This design was run with a modified .lib file in place of the original IHP SG13G2 PDK's. Gate delays, capacitances and power were changed (see the excerpt below), so these are not the results of the original IHP SG13G2. The PDK's .lef, .gds and wire RC files are unchanged.

==> src/rtl/led_seq_pkg.sv <==
// rtl/led_seq_pkg.sv - shared types and constants for the LED sequencer
//
// Purpose: state encoding, requester indices, one-hot grant codes and the
//          8-bit rotate helper used by led_seq_ctrl.
// Ports:   none (package)

package led_seq_pkg;

   typedef enum logic {
      ST_MANUAL = 1'b0,
      ST_AUTO   = 1'b1
   } state_e;

   localparam int REQ_RIGHT = 0;
   localparam int REQ_LEFT  = 1;
   localparam int REQ_MODE  = 2;

   localparam logic [2:0] GNT_NONE  = 3'b000;
   localparam logic [2:0] GNT_RIGHT = 3'b001;
   localparam logic [2:0] GNT_LEFT  = 3'b010;
   localparam logic [2:0] GNT_MODE  = 3'b100;

   // Lossless one-position rotate; bit7 and bit0 wrap into each other.
   function automatic logic [7:0] rot8(input logic [7:0] v, input logic left);
      return left ? {v[6:0], v[7]} : {v[0], v[7:1]};
   endfunction

endpackage

==> src/rtl/led_req_latch.sv <==
// rtl/led_req_latch.sv - rise detect plus pending flag for one requester
//
// Purpose: turns a debounced level into a single latched request that is
//          held until the arbiter serves it.
// Ports:
//   clk_i    in  1  clock
//   rst_n_i  in  1  asynchronous active-low reset
//   level_i  in  1  debounced button level
//   clr_i    in  1  requester granted this cycle
//   pend_o   out 1  request pending

module led_req_latch (
   input  logic clk_i,
   input  logic rst_n_i,
   input  logic level_i,
   input  logic clr_i,
   output logic pend_o
);

   logic prev_q;
   logic pend_q;
   logic pend_d;
   logic rise;

   assign rise = level_i & ~prev_q;

   // A new rise wins over a same-cycle clear so the fresh request survives;
   // a rise while already pending just merges into the existing flag.
   assign pend_d = rise | (pend_q & ~clr_i);

   always_ff @(posedge clk_i or negedge rst_n_i) begin
      if (!rst_n_i) begin
         prev_q <= 1'b0;
         pend_q <= 1'b0;
      end else begin
         prev_q <= level_i;
         pend_q <= pend_d;
      end
   end

   assign pend_o = pend_q;

endmodule

==> src/rtl/led_seq_ctrl.sv <==
// rtl/led_seq_ctrl.sv - button sequencer, arbiter and LED rotator
//
// Purpose: latches button rises, serves one request per cycle with fixed
//          priority (mode > left > right), and steps the LED pattern either
//          manually or from a prescaled tick in AUTO.
// Ports:
//   CLK_100M   in  1  system clock
//   RST_N      in  1  asynchronous active-low reset
//   db_left    in  1  debounced rotate-left level
//   db_right   in  1  debounced rotate-right level
//   db_mode    in  1  debounced manual/auto toggle level
//   LED        out 8  registered rotator pattern
//   mode_auto  out 1  1 = AUTO, 0 = MANUAL
//   dir_left   out 1  current rotation direction, 1 = left
//   grant      out 3  registered one-hot grant pulse {mode, left, right}

module led_seq_ctrl
   import led_seq_pkg::*;
#(
   parameter int          TICK_DIV     = 25_000_000,
   parameter logic [7:0]  INIT_PATTERN = 8'h01
) (
   input  logic       CLK_100M,
   input  logic       RST_N,
   input  logic       db_left,
   input  logic       db_right,
   input  logic       db_mode,
   output logic [7:0] LED,
   output logic       mode_auto,
   output logic       dir_left,
   output logic [2:0] grant
);

   localparam int            PW = $clog2(TICK_DIV);
   localparam logic [PW-1:0] TC = PW'(TICK_DIV - 1);

   logic [2:0]    lvl;
   logic [2:0]    pend;
   logic [2:0]    gnt_d;
   logic [2:0]    grant_q;
   state_e        state_q, state_d;
   logic [7:0]    led_q, led_d;
   logic          dir_q, dir_d;
   logic [PW-1:0] presc_q, presc_d;
   logic          tick;

   assign lvl[REQ_RIGHT] = db_right;
   assign lvl[REQ_LEFT]  = db_left;
   assign lvl[REQ_MODE]  = db_mode;

   for (genvar i = 0; i < 3; i++) begin : g_req
      led_req_latch u_req (
         .clk_i   (CLK_100M),
         .rst_n_i (RST_N),
         .level_i (lvl[i]),
         .clr_i   (gnt_d[i]),
         .pend_o  (pend[i])
      );
   end

   // Fixed-priority arbiter; the served flag is cleared on the same edge
   // that registers the grant and applies its effect.
   always_comb begin
      gnt_d = GNT_NONE;
      if (pend[REQ_MODE]) begin
         gnt_d = GNT_MODE;
      end else if (pend[REQ_LEFT]) begin
         gnt_d = GNT_LEFT;
      end else if (pend[REQ_RIGHT]) begin
         gnt_d = GNT_RIGHT;
      end
   end

   always_comb begin
      state_d = state_q;
      led_d   = led_q;
      dir_d   = dir_q;
      presc_d = '0;
      tick    = 1'b0;
      case (state_q)
         ST_MANUAL: begin
            if (gnt_d == GNT_MODE) begin
               state_d = ST_AUTO;
            end else if (gnt_d == GNT_LEFT) begin
               led_d = rot8(led_q, 1'b1);
               dir_d = 1'b1;
            end else if (gnt_d == GNT_RIGHT) begin
               led_d = rot8(led_q, 1'b0);
               dir_d = 1'b0;
            end
         end
         ST_AUTO: begin
            tick = (presc_q == TC);
            if (gnt_d == GNT_MODE) begin
               // Leaving AUTO suppresses any step due on this cycle.
               state_d = ST_MANUAL;
            end else begin
               if (gnt_d == GNT_LEFT) begin
                  dir_d = 1'b1;
               end else if (gnt_d == GNT_RIGHT) begin
                  dir_d = 1'b0;
               end
               presc_d = tick ? '0 : presc_q + PW'(1);
               // Step with the freshly granted direction if one lands here.
               if (tick) begin
                  led_d = rot8(led_q, dir_d);
               end
            end
         end
         default: state_d = ST_MANUAL;
      endcase
   end

   always_ff @(posedge CLK_100M or negedge RST_N) begin
      if (!RST_N) begin
         state_q <= ST_MANUAL;
         led_q   <= INIT_PATTERN;
         dir_q   <= 1'b1;
         presc_q <= '0;
         grant_q <= GNT_NONE;
      end else begin
         state_q <= state_d;
         led_q   <= led_d;
         dir_q   <= dir_d;
         presc_q <= presc_d;
         grant_q <= gnt_d;
      end
   end

   assign LED       = led_q;
   assign mode_auto = (state_q == ST_AUTO);
   assign dir_left  = dir_q;
   assign grant     = grant_q;

endmodule

==> config.mk <==
export PLATFORM = ihp-sg13g2
export DESIGN_NAME = led_seq_ctrl
export DESIGN_NICKNAME = d
export VERILOG_FILES = /design/src/rtl/led_seq_pkg.sv /design/src/rtl/led_req_latch.sv /design/src/rtl/led_seq_ctrl.sv
export SDC_FILE = /design/constraint.sdc
export NUM_CORES = 1
export LEC_CHECK = 0
export ABC_AREA = 1
export BUFFER_PORTS_ARGS = -buffer_cell sg13g2_buf_2
export CAP_MARGIN = 0
export CORE_MARGIN = 20
export CORE_UTILIZATION = 52
export CTS_CLUSTER_SIZE = 8
export DETAILED_ROUTE_END_ITERATION = 12
export HOLD_SLACK_MARGIN = 0.06
export LIB_FILES = /design/modified/sg13g2_stdcell_typ_1p20V_25C.lib
export PLACE_DENSITY = 0.77
export SKIP_CTS_REPAIR_TIMING = 1
export SLEW_MARGIN = 20
export SYNTH_ARGS = -nofsm -noshare
export SYNTH_HDL_FRONTEND = slang
export SYNTH_SLANG_ARGS = --single-unit
==> constraint.sdc <==
create_clock -name CLK_100M -period 1.65 [get_ports CLK_100M]
set_input_delay 0.165 -clock CLK_100M [delete_from_list [all_inputs] [get_ports CLK_100M]]
set_output_delay 0.165 -clock CLK_100M [all_outputs]
set_load 0.02 [all_outputs]
==> ihp-sg13g2_excerpts/config.mk <==
# From ihp-sg13g2/config.mk (excerpt)
# The design's config.mk overrides what is set with ?=.
export DONT_USE_CELLS += \
sg13g2_lgcp_1 \
sg13g2_sighold \
sg13g2_slgcp_1 \
sg13g2_dfrbp_2
export CORE_MARGIN ?= 17.5
export PLACE_DENSITY ?= 0.65
export MIN_ROUTING_LAYER    ?= Metal2
export MAX_ROUTING_LAYER    ?= Metal5
==> ihp-sg13g2_excerpts/tech.lef <==
# From ihp-sg13g2/lef/sg13g2_tech.lef (excerpt)
LAYER Metal1
  TYPE ROUTING ;
  DIRECTION HORIZONTAL ;
  PITCH 0.42 ;
  WIDTH 0.16 ;
END Metal1
LAYER Metal2
  TYPE ROUTING ;
  DIRECTION VERTICAL ;
  PITCH 0.48 ;
  WIDTH 0.20 ;
END Metal2
LAYER Metal3
  TYPE ROUTING ;
  DIRECTION HORIZONTAL ;
  PITCH 0.42 ;
  WIDTH 0.20 ;
END Metal3
LAYER Metal4
  TYPE ROUTING ;
  DIRECTION VERTICAL ;
  PITCH 0.48 ;
  WIDTH 0.20 ;
END Metal4
LAYER Metal5
  TYPE ROUTING ;
  DIRECTION HORIZONTAL ;
  PITCH 0.42 ;
  WIDTH 0.20 ;
END Metal5
# From ihp-sg13g2/lef/sg13g2_stdcell.lef (excerpt)
SITE CoreSite
  CLASS CORE ;
  SIZE 0.48 BY 3.78 ;
END CoreSite
==> ihp-sg13g2_excerpts/setRC.tcl <==
# From ihp-sg13g2/setRC.tcl (excerpt)
# Resistance in kohm and capacitance in pF, per um of wire. Final timing uses extracted values instead.
set_layer_rc -layer Metal2 -resistance 2.53519E-03 -capacitance 1.69121E-04
set_layer_rc -layer Metal3 -resistance 1.54329E-03 -capacitance 1.82832E-04
set_layer_rc -layer Metal4 -resistance 6.31424E-04 -capacitance 1.66454E-04
set_layer_rc -layer Metal5 -resistance 6.84051E-04 -capacitance 8.57431E-05
set_wire_rc -signal -resistance 2.07259E-03 -capacitance 1.73072E-04
set_wire_rc -clock -resistance 2.48603E-03 -capacitance 1.44812E-04
==> ihp-sg13g2_excerpts/modified/cells.lib <==
/* Modified .lib (not the original IHP SG13G2 values) */
/* Excerpt of the modified library that the flow read. Cells: for some kinds of gate, the type with
   the most instances after synthesis (run 1). Some cells of the worst setup path after layout (run
   1) are included. Delay tables are given for some arcs of that path, cut to the rows and columns
   near its slews and loads. Of an arc's conditions, only those that set its delay on the path are
   kept. The other tables are samples, cut to their first index points. Other cells, attributes and
   tables are omitted. */
/* /design/modified/sg13g2_stdcell_typ_1p20V_25C.lib (modified) */
library (sg13g2_stdcell_typ_1p20V_25C) {
  delay_model : table_lookup;
  capacitive_load_unit (1,pf);
  leakage_power_unit : "1pW";
  time_unit : "1ns";
  voltage_unit : "1V";
  nom_voltage : 1.2;
  power_lut_template (POWER_7x7ds1) {
    variable_1 : input_transition_time;
    variable_2 : total_output_net_capacitance;
  }
  lu_table_template (TIMING_DELAY_7x7ds1) {
    variable_1 : input_net_transition;
    variable_2 : total_output_net_capacitance;
  }
  power_lut_template (passive_POWER_7x1ds1) {
    variable_1 : input_transition_time;
  }
  cell (sg13g2_a21oi_1) {
    area : 9.072;
    cell_leakage_power : 169.426;
    pin (Y) {
      direction : "output";
      function : "!((A1*A2)+B1)";
      max_capacitance : 0.3;
      timing () {
        related_pin : "A1";
        timing_sense : negative_unate;
        timing_type : combinational;
        cell_rise (TIMING_DELAY_7x7ds1) {
          index_1 ("0.0186, 0.0966");
          index_2 ("0.001, 0.0234");
          values ( \
            "0.0516012, 0.196573", \
            "0.0799126, 0.232278" \
          );
        }
      }
    }
    pin (A1) {
      direction : "input";
      capacitance : 0.00301392;
    }
    pin (A2) {
      direction : "input";
      capacitance : 0.00304949;
    }
    pin (B1) {
      direction : "input";
      capacitance : 0.00287829;
    }
  }
  cell (sg13g2_and3_1) {
    area : 12.7008;
    cell_leakage_power : 149.595;
    pin (X) {
      direction : "output";
      function : "(A*B*C)";
      max_capacitance : 0.3;
      timing () {
        related_pin : "B";
        timing_sense : positive_unate;
        timing_type : combinational;
        cell_rise (TIMING_DELAY_7x7ds1) {
          index_1 ("0.0186, 0.0966, 0.174");
          index_2 ("0.001, 0.0234");
          values ( \
            "0.0763107, 0.13442", \
            "0.0999314, 0.158596", \
            "0.117468, 0.177415" \
          );
        }
      }
    }
    pin (A) {
      direction : "input";
      capacitance : 0.00291608;
    }
    pin (B) {
      direction : "input";
      capacitance : 0.00289157;
    }
    pin (C) {
      direction : "input";
      capacitance : 0.00290085;
    }
  }
  cell (sg13g2_buf_1) {
    area : 7.2576;
    cell_leakage_power : 134.587;
    pin (X) {
      direction : "output";
      function : "A";
      max_capacitance : 0.3;
    }
    pin (A) {
      direction : "input";
      capacitance : 0.00289714;
    }
  }
  cell (sg13g2_buf_2) {
    area : 9.072;
    pin (X) {
      direction : "output";
      function : "A";
      max_capacitance : 0.6;
      timing () {
        related_pin : "A";
        timing_sense : positive_unate;
        timing_type : combinational;
        cell_fall (TIMING_DELAY_7x7ds1) {
          index_1 ("0.0966, 0.174, 0.3294");
          index_2 ("0.001, 0.0468");
          values ( \
            "0.0729965, 0.120112", \
            "0.0908865, 0.13943", \
            "0.116125, 0.168238" \
          );
        }
      }
    }
    pin (A) {
      direction : "input";
      capacitance : 0.00335265;
    }
  }
  cell (sg13g2_dfrbpq_1) {
    area : 48.9888;
    cell_leakage_power : 382.887;
    pin (Q) {
      direction : "output";
      function : "IQ";
      max_capacitance : 0.3;
      timing () {
        related_pin : "CLK";
        timing_sense : non_unate;
        timing_type : rising_edge;
        cell_rise (TIMING_DELAY_7x7ds1) {
          index_1 ("0.0186, 0.0966, 0.174");
          index_2 ("0.001, 0.0234, 0.039");
          values ( \
            "0.131302, 0.186107, 0.222492", \
            "0.162862, 0.21815, 0.254633", \
            "0.184424, 0.23961, 0.276084" \
          );
        }
      }
    }
    pin (CLK) {
      direction : "input";
      capacitance : 0.00340671;
      internal_power () {
        rise_power (passive_POWER_7x1ds1) {
          index_1 ("0.0186, 0.0966, 0.174");
          values ( \
            "0.00905838, 0.00874161, 0.00876326" \
          );
        }
      }
    }
    pin (D) {
      direction : "input";
      capacitance : 0.00174613;
    }
    pin (RESET_B) {
      direction : "input";
      capacitance : 0.00625659;
    }
    ff (IQ,IQN) {
      clear : "RESET_B'";
      clocked_on : "CLK";
      next_state : "D";
    }
  }
  cell (sg13g2_inv_1) {
    area : 5.4432;
    cell_leakage_power : 82.5342;
    pin (Y) {
      direction : "output";
      function : "!(A)";
      max_capacitance : 0.3;
      timing () {
        related_pin : "A";
        timing_sense : negative_unate;
        timing_type : combinational;
        cell_rise (TIMING_DELAY_7x7ds1) {
          index_1 ("0.0186, 0.0966, 0.174");
          index_2 ("0.001, 0.0234");
          values ( \
            "0.0178913, 0.0738603", \
            "0.0346551, 0.11082", \
            "0.0430296, 0.140096" \
          );
        }
      }
    }
    pin (A) {
      direction : "input";
      capacitance : 0.0029248;
    }
  }
  cell (sg13g2_mux2_1) {
    area : 18.144;
    cell_leakage_power : 359.655;
    pin (X) {
      direction : "output";
      function : "(!S*A0)+(S*A1)";
      max_capacitance : 0.3;
      timing () {
        related_pin : "A0";
        timing_sense : positive_unate;
        timing_type : combinational;
        cell_rise (TIMING_DELAY_7x7ds1) {
          index_1 ("0.0186, 0.0966");
          index_2 ("0.001, 0.0234");
          values ( \
            "0.0839835, 0.159055", \
            "0.121735, 0.19716" \
          );
        }
      }
    }
    pin (A0) {
      direction : "input";
      capacitance : 0.00266933;
    }
    pin (A1) {
      direction : "input";
      capacitance : 0.00276923;
    }
    pin (S) {
      direction : "input";
      capacitance : 0.0048483;
    }
  }
  cell (sg13g2_nand2_1) {
    area : 7.2576;
    cell_leakage_power : 59.3093;
    pin (Y) {
      direction : "output";
      function : "!(A*B)";
      max_capacitance : 0.3;
      internal_power () {
        related_pin : "B";
        rise_power (POWER_7x7ds1) {
          index_1 ("0.0186, 0.0966");
          index_2 ("0.001, 0.0234");
          values ( \
            "0.00266623, 0.00286789", \
            "0.00245771, 0.00268182" \
          );
        }
      }
    }
    pin (A) {
      direction : "input";
      capacitance : 0.00259734;
    }
    pin (B) {
      direction : "input";
      capacitance : 0.00268031;
    }
  }
  cell (sg13g2_nand4_1) {
    area : 10.8864;
    pin (Y) {
      direction : "output";
      function : "!(A*B*C*D)";
      max_capacitance : 0.3;
      timing () {
        related_pin : "A";
        timing_sense : negative_unate;
        timing_type : combinational;
        cell_fall (TIMING_DELAY_7x7ds1) {
          index_1 ("0.0186, 0.0966");
          index_2 ("0.001, 0.0234, 0.039");
          values ( \
            "0.0565708, 0.233848, 0.355128", \
            "0.082451, 0.266806, 0.38854" \
          );
        }
      }
    }
    pin (A) {
      direction : "input";
      capacitance : 0.00258393;
    }
    pin (B) {
      direction : "input";
      capacitance : 0.00270931;
    }
    pin (C) {
      direction : "input";
      capacitance : 0.00272616;
    }
    pin (D) {
      direction : "input";
      capacitance : 0.00269941;
    }
  }
  cell (sg13g2_nor2_1) {
    area : 7.2576;
    cell_leakage_power : 122.727;
    pin (Y) {
      direction : "output";
      function : "!(A+B)";
      max_capacitance : 0.3;
    }
    pin (A) {
      direction : "input";
      capacitance : 0.00325353;
    }
    pin (B) {
      direction : "input";
      capacitance : 0.00312339;
    }
  }
  cell (sg13g2_nor2b_2) {
    area : 12.7008;
    pin (Y) {
      direction : "output";
      function : "!(A+!B_N)";
      max_capacitance : 0.6;
      timing () {
        related_pin : "A";
        timing_sense : negative_unate;
        timing_type : combinational;
        cell_rise (TIMING_DELAY_7x7ds1) {
          index_1 ("0.0186, 0.0966, 0.174");
          index_2 ("0.001, 0.0468, 0.078");
          values ( \
            "0.0341013, 0.185279, 0.285372", \
            "0.0569489, 0.22449, 0.324738", \
            "0.0684906, 0.261762, 0.363441" \
          );
        }
      }
    }
    pin (A) {
      direction : "input";
      capacitance : 0.00606867;
    }
    pin (B_N) {
      direction : "input";
      capacitance : 0.0028681;
    }
  }
  cell (sg13g2_o21ai_1) {
    area : 9.072;
    cell_leakage_power : 178.562;
    pin (Y) {
      direction : "output";
      function : "!((A1+A2)*B1)";
      max_capacitance : 0.3;
      timing () {
        related_pin : "A1";
        timing_sense : negative_unate;
        timing_type : combinational;
        cell_rise (TIMING_DELAY_7x7ds1) {
          index_1 ("0.0186, 0.0966, 0.174");
          index_2 ("0.001, 0.0234, 0.039");
          values ( \
            "0.0701836, 0.234808, 0.347533", \
            "0.100116, 0.268834, 0.381856", \
            "0.119578, 0.297953, 0.411389" \
          );
        }
      }
      internal_power () {
        related_pin : "B1";
        rise_power (POWER_7x7ds1) {
          index_1 ("0.0186, 0.0966, 0.174");
          index_2 ("0.001, 0.0234, 0.039");
          values ( \
            "0.00200232, 0.00260952, 0.00260051", \
            "0.00182099, 0.00233046, 0.00237654", \
            "0.0019963, 0.00215943, 0.00232065" \
          );
        }
      }
    }
    pin (A1) {
      direction : "input";
      capacitance : 0.00320297;
    }
    pin (A2) {
      direction : "input";
      capacitance : 0.00317357;
    }
    pin (B1) {
      direction : "input";
      capacitance : 0.00304915;
    }
  }
  cell (sg13g2_xnor2_1) {
    area : 14.5152;
    cell_leakage_power : 229.825;
    pin (Y) {
      direction : "output";
      function : "!(A^B)";
      max_capacitance : 0.3;
      timing () {
        related_pin : "B";
        timing_sense : positive_unate;
        timing_type : combinational;
        when : "A";
        cell_fall (TIMING_DELAY_7x7ds1) {
          index_1 ("0.0966, 0.174");
          index_2 ("0.001, 0.0234");
          values ( \
            "0.0686123, 0.13043", \
            "0.0823337, 0.144915" \
          );
        }
      }
    }
    pin (A) {
      direction : "input";
      capacitance : 0.00668993;
    }
    pin (B) {
      direction : "input";
      capacitance : 0.00605509;
    }
  }
}
(results with the modified .lib)
Word-level counts from Yosys, hierarchy flattened
Cells that the tools add are included.
W data, S select, Z words.
- multiplexer cells: 22
- equal/unequal tests: 8
- bitwise gates (word level): 16
- $add $sub $neg: 1
- reduce and logical (&&, ||, !) cells: 2
- operators by type and width (kind ; number):
    $mux W25 ; 3
    $mux W8 ; 6
    $add A25 B1 Y25 const B ; 1
    $eq A25 B25 Y1 const B ; 1
    $pmux W8 S2 ; 1
    $mux W1 ; 8
    $not A1 Y1 ; 7
    $and A1 B1 Y1 ; 6
    $ne A2 B2 Y1 const B ; 2
    $pmux W1 S2 ; 2
    $reduce_and A4 Y1 ; 1
    $eq A3 B1 Y1 const B ; 1
    $eq A3 B2 Y1 const B ; 1
    $eq A3 B3 Y1 const B ; 1
    $mux W3 ; 1
    $ne A3 B3 Y1 const B ; 1
    $or A1 B1 Y1 ; 3
    $mux W2 ; 1
    $ne A2 B1 Y1 const B ; 1
    $reduce_and A2 Y1 ; 1
- output and inout bits: 13
- logic and storage cells: 60
- bits in registers: 44

Logic depth before layout (Yosys ltp)
Gate-level depths: netlist (run 1).
- depth in word-level cells: 12
- gate-level depth with buffers: 11

Modules after synthesis
From an unflattened synthesis (run 1), not the netlist that was laid out.
- cell total of the unflattened synthesis: 232
- area total of the unflattened synthesis: 3705.0 um2
- modules (own cells, without submodules) (module ; cells each ; area an instance (um2) ; instances):
    led_seq_ctrl ; 211 ; 3269.5 ; 1
    led_req_latch ; 7 ; 145.2 ; 3

Worst setup path before layout (run 1)
OpenSTA, ideal clock, no wires.
- kind: register -> register
- from: register presc_q[0]
- to: register presc_q[24]
- path slack: 0.104 ns
- data arrival time: 1.446 ns
- stages on the path, launching flop included: 11
- required time: 1.549 ns
- buffers on the path: 0
- cell sequence: dfrbpq_1 and3_1 nand4_1 nor2b_2 nand4_1 nor2b_2 nand4_1 nor2b_2 nand4_1 xnor2_1 nor2b_2
- word-level cells in the longest chain between the ends: 4
- elaborated cells between the ends (all ways): 5
- those cells by class: add/sub (1); eq/ne (1); mux (3)
- RTL lines (element ; RTL line ; RTL):
    start: declaration ; led_seq_ctrl.sv:44 ; logic [PW-1:0] presc_q, presc_d;
    start signal: assignment ; led_seq_ctrl.sv:125 ; presc_q <= presc_d;
    $add A25 B1 Y25 / $eq A25 B25 Y1 (equally long branches) ; led_seq_ctrl.sv:103, led_seq_ctrl.sv:93 ;
    $mux W25 * ; led_seq_ctrl.sv:103 ; presc_d = tick ? '0 : presc_q + PW'(1);
    $mux W25 * ; led_seq_ctrl.sv:94 ; if (gnt_d == GNT_MODE) begin
    $mux W25 * ; led_seq_ctrl.sv:80 ; case (state_q)
    via presc_d[24] ; led_seq_ctrl.sv:44 ;
The timed path passes the listed nets; every way through them passes the cells marked *.
A chain may end at the register's enable or synchronous reset.

Final worst setup path (run 1)
Ends and elaborated chain as after synthesis.

Cells and area after synthesis (run 1), for the excerpt's cell types
- cells by type (cell ; number ; area (um2)):
    inv_1 ; 45 ; 244.9
    dfrbpq_1 ; 44 ; 2155.5
    nand2_1 ; 34 ; 246.8
    o21ai_1 ; 30 ; 272.2
    nor2_1 ; 15 ; 108.9
    a21oi_1 ; 11 ; 99.8
    and3_1 ; 7 ; 88.9
    nand4_1 ; 6 ; 65.3
    nor2b_2 ; 4 ; 50.8
    buf_1 ; 4 ; 29.0
    mux2_1 ; 1 ; 18.1
    xnor2_1 ; 1 ; 14.5
    other types (8) ; 22 ; 219.5
    total ; 224 ; 3614.3

Worst setup path after layout (run 1), arc by arc
Extracted parasitics: loads include the wires, and delays are computed at the effective capacitance, not at the whole load.
- kind: register -> register
- launch clock arrival: 0.1676 ns
- arc by arc (cell ; arc ; transitions ; input wire delay (ns) ; input transition (ns) ; output load (pF) ; cell delay (ns) ; output arrival (ns)):
    dfrbpq_1 ; CLK to Q ; rise to rise ; 0.0000 ; 0.0333 ; 0.0186 ; 0.1804 ; 0.3479
    and3_1 ; B to X ; rise to rise ; 0.0001 ; 0.0699 ; 0.0114 ; 0.1190 ; 0.4670
    nand4_1 ; A to Y ; rise to fall ; 0.0001 ; 0.0484 ; 0.0102 ; 0.1404 ; 0.6075
    nor2b_2 ; A to Y ; fall to rise ; 0.0001 ; 0.1430 ; 0.0120 ; 0.1076 ; 0.7152
    nand4_1 ; B to Y ; rise to fall ; 0.0001 ; 0.0920 ; 0.0054 ; 0.1307 ; 0.8460
    buf_1 ; A to X ; fall to fall ; 0.0000 ; 0.0993 ; 0.0158 ; 0.0926 ; 0.9386
    nor2b_2 ; A to Y ; fall to rise ; 0.0003 ; 0.0439 ; 0.0080 ; 0.0654 ; 1.0043
    nand4_1 ; B to Y ; rise to fall ; 0.0001 ; 0.0592 ; 0.0061 ; 0.1249 ; 1.1292
    buf_2 ; A to X ; fall to fall ; 0.0001 ; 0.1030 ; 0.0182 ; 0.0921 ; 1.2214
    nor2b_2 ; A to Y ; fall to rise ; 0.0001 ; 0.0312 ; 0.0150 ; 0.0848 ; 1.3064
    nand4_1 ; A to Y ; rise to fall ; 0.0001 ; 0.0869 ; 0.0100 ; 0.1529 ; 1.4593
    xnor2_1 ; B to Y ; fall to fall ; 0.0001 ; 0.1451 ; 0.0067 ; 0.0930 ; 1.5524
    nor2b_2 ; A to Y ; fall to rise ; 0.0000 ; 0.0404 ; 0.0030 ; 0.0471 ; 1.5996
- data arrival time: 1.5996 ns
- required time: 1.7196 ns
- path slack: 0.1200 ns

(results with the modified .lib)
==> results of run 1 <==
## logic make-up after synthesis
family | after synthesis | share of synthesized area (%)
AO/OA/AOI/OAI | 43 | 11.0
XOR/XNOR | 2 | 0.803
buffers and inverters | 49 | 7.58
flip-flops | 44 | 59.6
multiplexers | 1 | 0.502
AND/OR/NAND/NOR | 85 | 20.5
## per-layer routing
layer | vias up | part of all wire [%] | GRT usage [%]
Metal5 | - | 0 | 0
Metal4 | 0 | 0.45 | 0
Metal3 | 10 | 43 | 7.54
Metal2 | 633 | 57 | 12.9
Metal1 | 846 | - | -
## layout make-up
type	count	area [um^2]	area share (%)
sequential	44	2160	52.6
clock buffer	13	167	4.08
inverter	45	245	5.98
timing repair buffer	39	343	8.37
multi-input combinational	131	1180	28.9
## Yosys cell counts, types with 2 or more instances
library cell   n
a21o_1         2
a21oi_1       11
and3_1         7
buf_1          4
dfrbpq_1      44
inv_1         45
nand2_1       34
nand2b_1       6
nand3_1        6
nand4_1        6
nor2_1        15
nor2b_2        4
nor3_1         2
nor4_1         3
o21ai_1       30
## critical path: cells and delay by family, from the launching register on
family                 cells  cell delay, ns
AND/OR/NAND/NOR            9            0.97
flip-flops                 1            0.18
buffers and inverters      2            0.18
XOR/XNOR                   1            0.09
## report_power, final
part	switching, mW	internal (mW)	total (mW)
registers	0.0633	1.34	1.40
logic	0.301	0.220	0.522
clock network	0.260	0.282	0.543
## stage by stage
stage	setup slack (ns)	hold WS, ns
after floorplan	0.104	0.188
after global placement	0.129	0.192
after detailed placement	0.0597	0.190
after CTS	0.0497	0.0550
after global routing	-0.00709	0.211
final	0.120	0.200
## path summary, 6_finish.rpt
path / from / cells after the start / endpoint / slack, ns
max in group asynchronous: RST_N / 3 / presc_q[7] / 1.09
worst max-delay path: presc_q[0] / 12 / presc_q[24] / 0.12
worst max register to register: presc_q[0] / 12 / presc_q[24] / 0.12
min in group asynchronous: RST_N / 2 / presc_q[18] / 0.32
worst min-delay path: g_req[2].u_req.prev_q / 1 / g_req[2].u_req.pend_o / 0.20
worst min register to register: g_req[2].u_req.prev_q / 1 / g_req[2].u_req.pend_o / 0.20
## flip-flops by register name (all words and copies together), names as in the netlist
register / flops
mode_auto: 1
dir_left: 1
g_req.u_req.pend_o: 3
presc_q: 25
grant: 3
LED: 8
g_req.u_req.prev_q: 3
==> metrics.md, run 1 <==
| Metric | Value |
|---|---|
| Status | `finished clean` |
| Vias per cell | `5.47` |
| Die Ht | `123 um` |
| Share of cells above drive strength 1 | `13.2%` |
| Final hold vios | `0` |
| CORE AREA | `0.00659 mm^2` |
| GRT Util Overall | `4.95%` |
| Final setup fails | `0` |
| Post-route cell area | `0.00410 mm^2` |
| CTS Sinks | `44` |
| Max Fclk | `654 MHz` |
| Synth Register Bits | `44` |
| Worst skew pair latency | `0.17 ns` |
| Final HPWL DP | `3890 um` |
| Main synth FF type | `dfrbpq_1` |
| Max-fanout violation count | `0` |
| Commonest non-fill, non-tap cell in the layout | `inv_1` |
| Synthesis-to-finish area growth | `13.3%` |
| Largest area contributor in the netlist | `dfrbpq_1` |
| Post-synth cell types | `20` |
| WP data required | `1.72 ns` |
| Synth top area cells | `dfrbpq_1 60%, o21ai_1 7.5%, nand2_1 6.8%` |
| I/O Pins | `18` |
| CTS buffer count | `9` |
| Maximum buffer depth of the clock tree | `2` |
| Drt pass-1 iters | `5` |
| Max Slew Vio Count | `0` |
| Mapped Cells | `224` |
| # H-tree levels | `3` |
| Antenna Cells | `0` |
| Post-route insts no fill | `272` |
| Post-synth top area share | `59.6%` |
| HP Class | `flop to flop` |
| WL Metal4 | `23 um` |
| Nets | `275` |
| Yosys warning total | `1` |
| Worst-Margin Slew | `0.198 ns` |
| Vias | `1,489` |
| Max_cap viols | `0` |
| Worst slew margin | `92.1%` |
| Post-synthesis sequential area ratio | `59.6%` |
| Overflow after GRT | `0` |
| # placed instances | `253` |
| Layout fillers | `358` |
| Period minus WS final | `1.53 ns` |
| Die X-Extent | `123 um` |
| Slowest stage cell, crit path | `dfrbpq_1` |
| Placed Area | `0.00386 mm^2` |
| Critical-path cell list | `and3_1, nand4_1, nor2b_2, nand4_1, buf_1, nor2b_2, nand4_1, buf_2, nor2b_2, nand4_1, xnor2_1, nor2b_2` |
| CTS tree | `built` |
| Worst setup SP type | `flop` |
| Worst-path clk slew | `0.03 ns` |
| # rows | `21` |
| Routed length per placed instance | `18.8 um` |
| Commonest cells after routing, fill and taps aside | `45 x inv_1, 44 x dfrbpq_1, 34 x nand2_1, 30 x o21ai_1, 22 x buf_2` |
| Number of global-route vias before repair | `1,498` |
| Worst path max stage delay | `0.18 ns` |
| Syn_nets | `229` |
| WL final | `5130 um` |
| Total Power | `2.47 mW` |
| Clk_skew | `0.00501 ns` |
| Largest net degree at the start of global routing | `9` |
| Die area | `0.0152 mm^2` |
| Crit Path Max Fanout | `5` |
| Root buffer cell | `buf_4` |
| Synth Cell Area | `0.00361 mm^2` |
| TNS Setup | `0 ns` |
| TAP cells | `0` |
| Pwr/cell area | `602 mW/mm^2` |
| Setup CP Type | `flop to flop` |
| Metal2 Routed Length | `2900 um` |
| First-pass GRT wire length | `8500 um` |
| Initial Utilization | `54.8%` |
| Antenna viol nets, final | `0` |
| Routability Congestion | `0.506` |
| Final core utilization | `62.1%` |
| Initial antenna violation count | `0` |
| # DRC | `0` |
| Leak | `140 nW` |
| I/O Buffers | `17` |
| Starting DRT DRC Count | `59` |
| Fin crit share | `92.7%` |
| Maximum vdd drop | `4.58 mV` |
| CP endpoint kind | `flop` |
| Syn avg cell area | `16.1 um^2` |
| Arrival @ worst endpoint | `1.60 ns` |
| Metal3 routed WL | `2200 um` |
Power figures use the tool's default switching activity.
==> run 2, diff against run 1 <==
Settings changed: CORE_ASPECT_RATIO set to 0.5, CORE_MARGIN 20 to unset, CORE_UTILIZATION 52 to 45, PLACE_DENSITY 0.77 to 0.68.
(results with the modified .lib)
==> run 2 against run 1 <==
Compared with the run above: sequential share of layout area shrank 0.070 points; via count grew 4.8%; combinational power shrank 1%; die area grew 4.5%; global-route usage shrank 0.24 points; critical endpoint unchanged; routed wire length shrank 2.6%; hold slack lost 0.049 ns; highest routed layer unchanged; clock skew grew 0.00079 ns.
==> metrics.md, run 2 (synthesis gave the netlist of run 1 again) <==
| Metric | Value |
|---|---|
| Status | `finished clean` |
| Initial antenna violation count | `0 (unchanged)` |
| Maximum vdd drop | `7.25 mV (+58%)` |
| # DRC | `0 (unchanged)` |
| R2R cell count | `13 (+1)` |
| Final setup fails | `0 (unchanged)` |
| Routability Congestion | `0.436 (-14%)` |
| Antenna Cells | `0 (unchanged)` |
| CTS buffer count | `9 (unchanged)` |
| Setup CP Type | `flop to flop` |
| Gate power share | `21.0% (-0.2 points)` |
| Die area | `0.0159 mm^2 (+4.5%)` |
| Max Fclk | `660 MHz (+1.0%)` |
| Reg-to-reg slack, setup | `0.14 ns (+0.02 ns)` |
| Maximum buffer depth of the clock tree | `2 (unchanged)` |
| Drt pass-1 iters | `4 (-1)` |
| Starting DRT DRC Count | `122 (+110%)` |
| Total Power | `2.46 mW (-0.10%)` |
| Sw frac | `25.2% (-0.19 points)` |
| Number of global-route vias before repair | `1,486 (-0.80%)` |
| Overflow after GRT | `0 (unchanged)` |
| Leak | `190 nW (+36%)` |
| # placed instances | `254 (+0.40%)` |
| CTS tree | `built` |
| First-pass GRT wire length | `8470 um (-0.26%)` |
| Post-route insts no fill | `273 (+0.37%)` |
| I/O Pins | `18 (unchanged)` |
| Initial Utilization | `47.3% (-7.5 points)` |
| Clk_skew | `0.00580 ns (+0.000788 ns)` |
| Worst-path clk slew | `0.04 ns (about the same)` |
| Sw Pwr | `0.620 mW (-0.85%)` |
| Die X-Extent | `162 um (+31%)` |
| Antenna viol nets, final | `0 (unchanged)` |
| Root buffer cell | `buf_4` |
| Crit Path Max Fanout | `6 (+1)` |
| Worst slew margin | `91.8% (-0.27 points)` |
| Pwr/cell area | `601 mW/mm^2 (-0.23%)` |
| Period minus WS final | `1.51 ns (-0.0151 ns)` |
| Commonest non-fill, non-tap cell in the layout | `inv_1` |
| CP endpoint kind | `flop` |
| Sequential power share | `56.8% (about the same)` |
| Share of cells above drive strength 1 | `12.8% (-0.41 points)` |
| Clock power frac | `22.2% (+0.2 points)` |
| I/O Buffers | `17 (unchanged)` |
| WL final | `4990 um (-2.6%)` |
| Largest reg by FF count | `presc_q` |
| Routed length per placed instance | `18.3 um (-3.0%)` |
| Synthesis-to-finish area growth | `13.5%` |
| # rows | `16 (-24%)` |
| Max-fanout violation count | `0 (unchanged)` |
| Largest register FFs | `25 (unchanged)` |
| Fin crit share | `91.8% (-0.92 points)` |
| Worst-Margin Slew | `0.205 ns (+0.00682 ns)` |
| Max_cap viols | `0 (unchanged)` |
| WL Metal4 | `92 um (+300%)` |
| Largest net degree at the start of global routing | `9 (unchanged)` |
| GRT Util Overall | `4.70% (-0.24 points)` |
| Arrival @ worst endpoint | `1.59 ns (about the same)` |
| TAP cells | `0 (unchanged)` |
| Die Ht | `98.4 um (-20%)` |
| Commonest cells after routing, fill and taps aside | `45 x inv_1, 44 x dfrbpq_1, 34 x nand2_1, 30 x o21ai_1, 21 x buf_2` |
| Metal2 Routed Length | `2590 um (-11%)` |
| CORE AREA | `0.00764 mm^2 (+16%)` |
| WP data required | `1.72 ns (about the same)` |
| Worst skew pair latency | `0.17 ns (about the same)` |
| Final HPWL DP | `3790 um (-2.4%)` |
| Worst setup SP type | `flop` |
| Max Slew Vio Count | `0 (unchanged)` |
| HP Class | `input port to asynchronous set/reset pin` |
| Nets | `276 (+0.36%)` |
| Vias | `1,561 (+4.8%)` |
| Metal3 routed WL | `2310 um (+5.0%)` |
| # H-tree levels | `3 (unchanged)` |
| Vias per cell | `5.72 (+4.5%)` |
| Int Pwr | `1.84 mW (+0.15%)` |
| Final hold vios | `0 (unchanged)` |
| CTS Sinks | `44 (unchanged)` |
==> run 2: worst paths after layout <==
path                                        from               endpoint
setup / recovery                      presc_q[0]            presc_q[24]
hold / removal                             RST_N            presc_q[14]
setup reg to reg                      presc_q[0]            presc_q[24]
hold reg to reg            g_req[2].u_req.prev_q  g_req[2].u_req.pend_o
max in group asynchronous                  RST_N                 LED[3]
min in group CLK_100M      g_req[2].u_req.prev_q  g_req[2].u_req.pend_o
==> run 2: per-layer routing <==
metal,global-route usage [%],vias to the layer above,part of all wire (%)
Metal2,11.4,681,52
Metal1,-,849,-
Metal3,7.92,31,46
Metal4,0,0,1.8
Metal5,0,-,0
==> run 2: critical path, cell delays in order, from the launching register on <==
cell	delay [ns]
dfrbpq_1	0.18
and3_1	0.12
nand4_1	0.15
nor2b_2	0.09
nand4_1	0.11
buf_1	0.08
nor2b_2	0.06
nand4_1	0.09
buf_1	0.11
nor2b_2	0.10
nand4_1	0.11
buf_1	0.08
xnor2_1	0.07
nor2b_2	0.05
==> run 2: power groups by stage <==
| stage | combinational [mW] | sequential, mW | clock [mW] |
|---|---|---|---|
| after floorplan | 0.289 | 1.45 | 0 |
| after global placement | 0.511 | 1.41 | 0 |
| after detailed placement | 0.514 | 1.41 | 0 |
| after CTS | 0.518 | 1.40 | 0.565 |
| after global routing | 0.583 | 1.41 | 0.604 |
| final | 0.517 | 1.40 | 0.546 |
==> run 2: layout make-up <==
class | count | area, um^2
sequential | 44 | 2160
timing repair buffer | 40 | 348
multi-input combinational | 131 | 1180
fill | 424 | 3530
clock buffer | 13 | 167
inverter | 45 | 245
==> run 2: metrics by stage <==
| stage | TNS [ns] | hold slack [ns] | util, % | area, um^2 | setup slack [ns] |
|---|---|---|---|---|---|
| 2_1_floorplan | 0 | 0.188 | - | 3610 | 0.104 |
| 3_3_place_gp | 0 | 0.192 | 50.6 | 3860 | 0.159 |
| 3_5_place_dp | 0 | 0.191 | 50.6 | 3860 | 0.0972 |
| 4_1_cts | 0 | 0.0554 | 52.8 | 4030 | 0.0688 |
| 5_1_grt | -0.0243 | 0.137 | 53.7 | 4100 | -0.0243 |
| 6_report | 0 | 0.151 | 53.7 | 4100 | 0.135 |
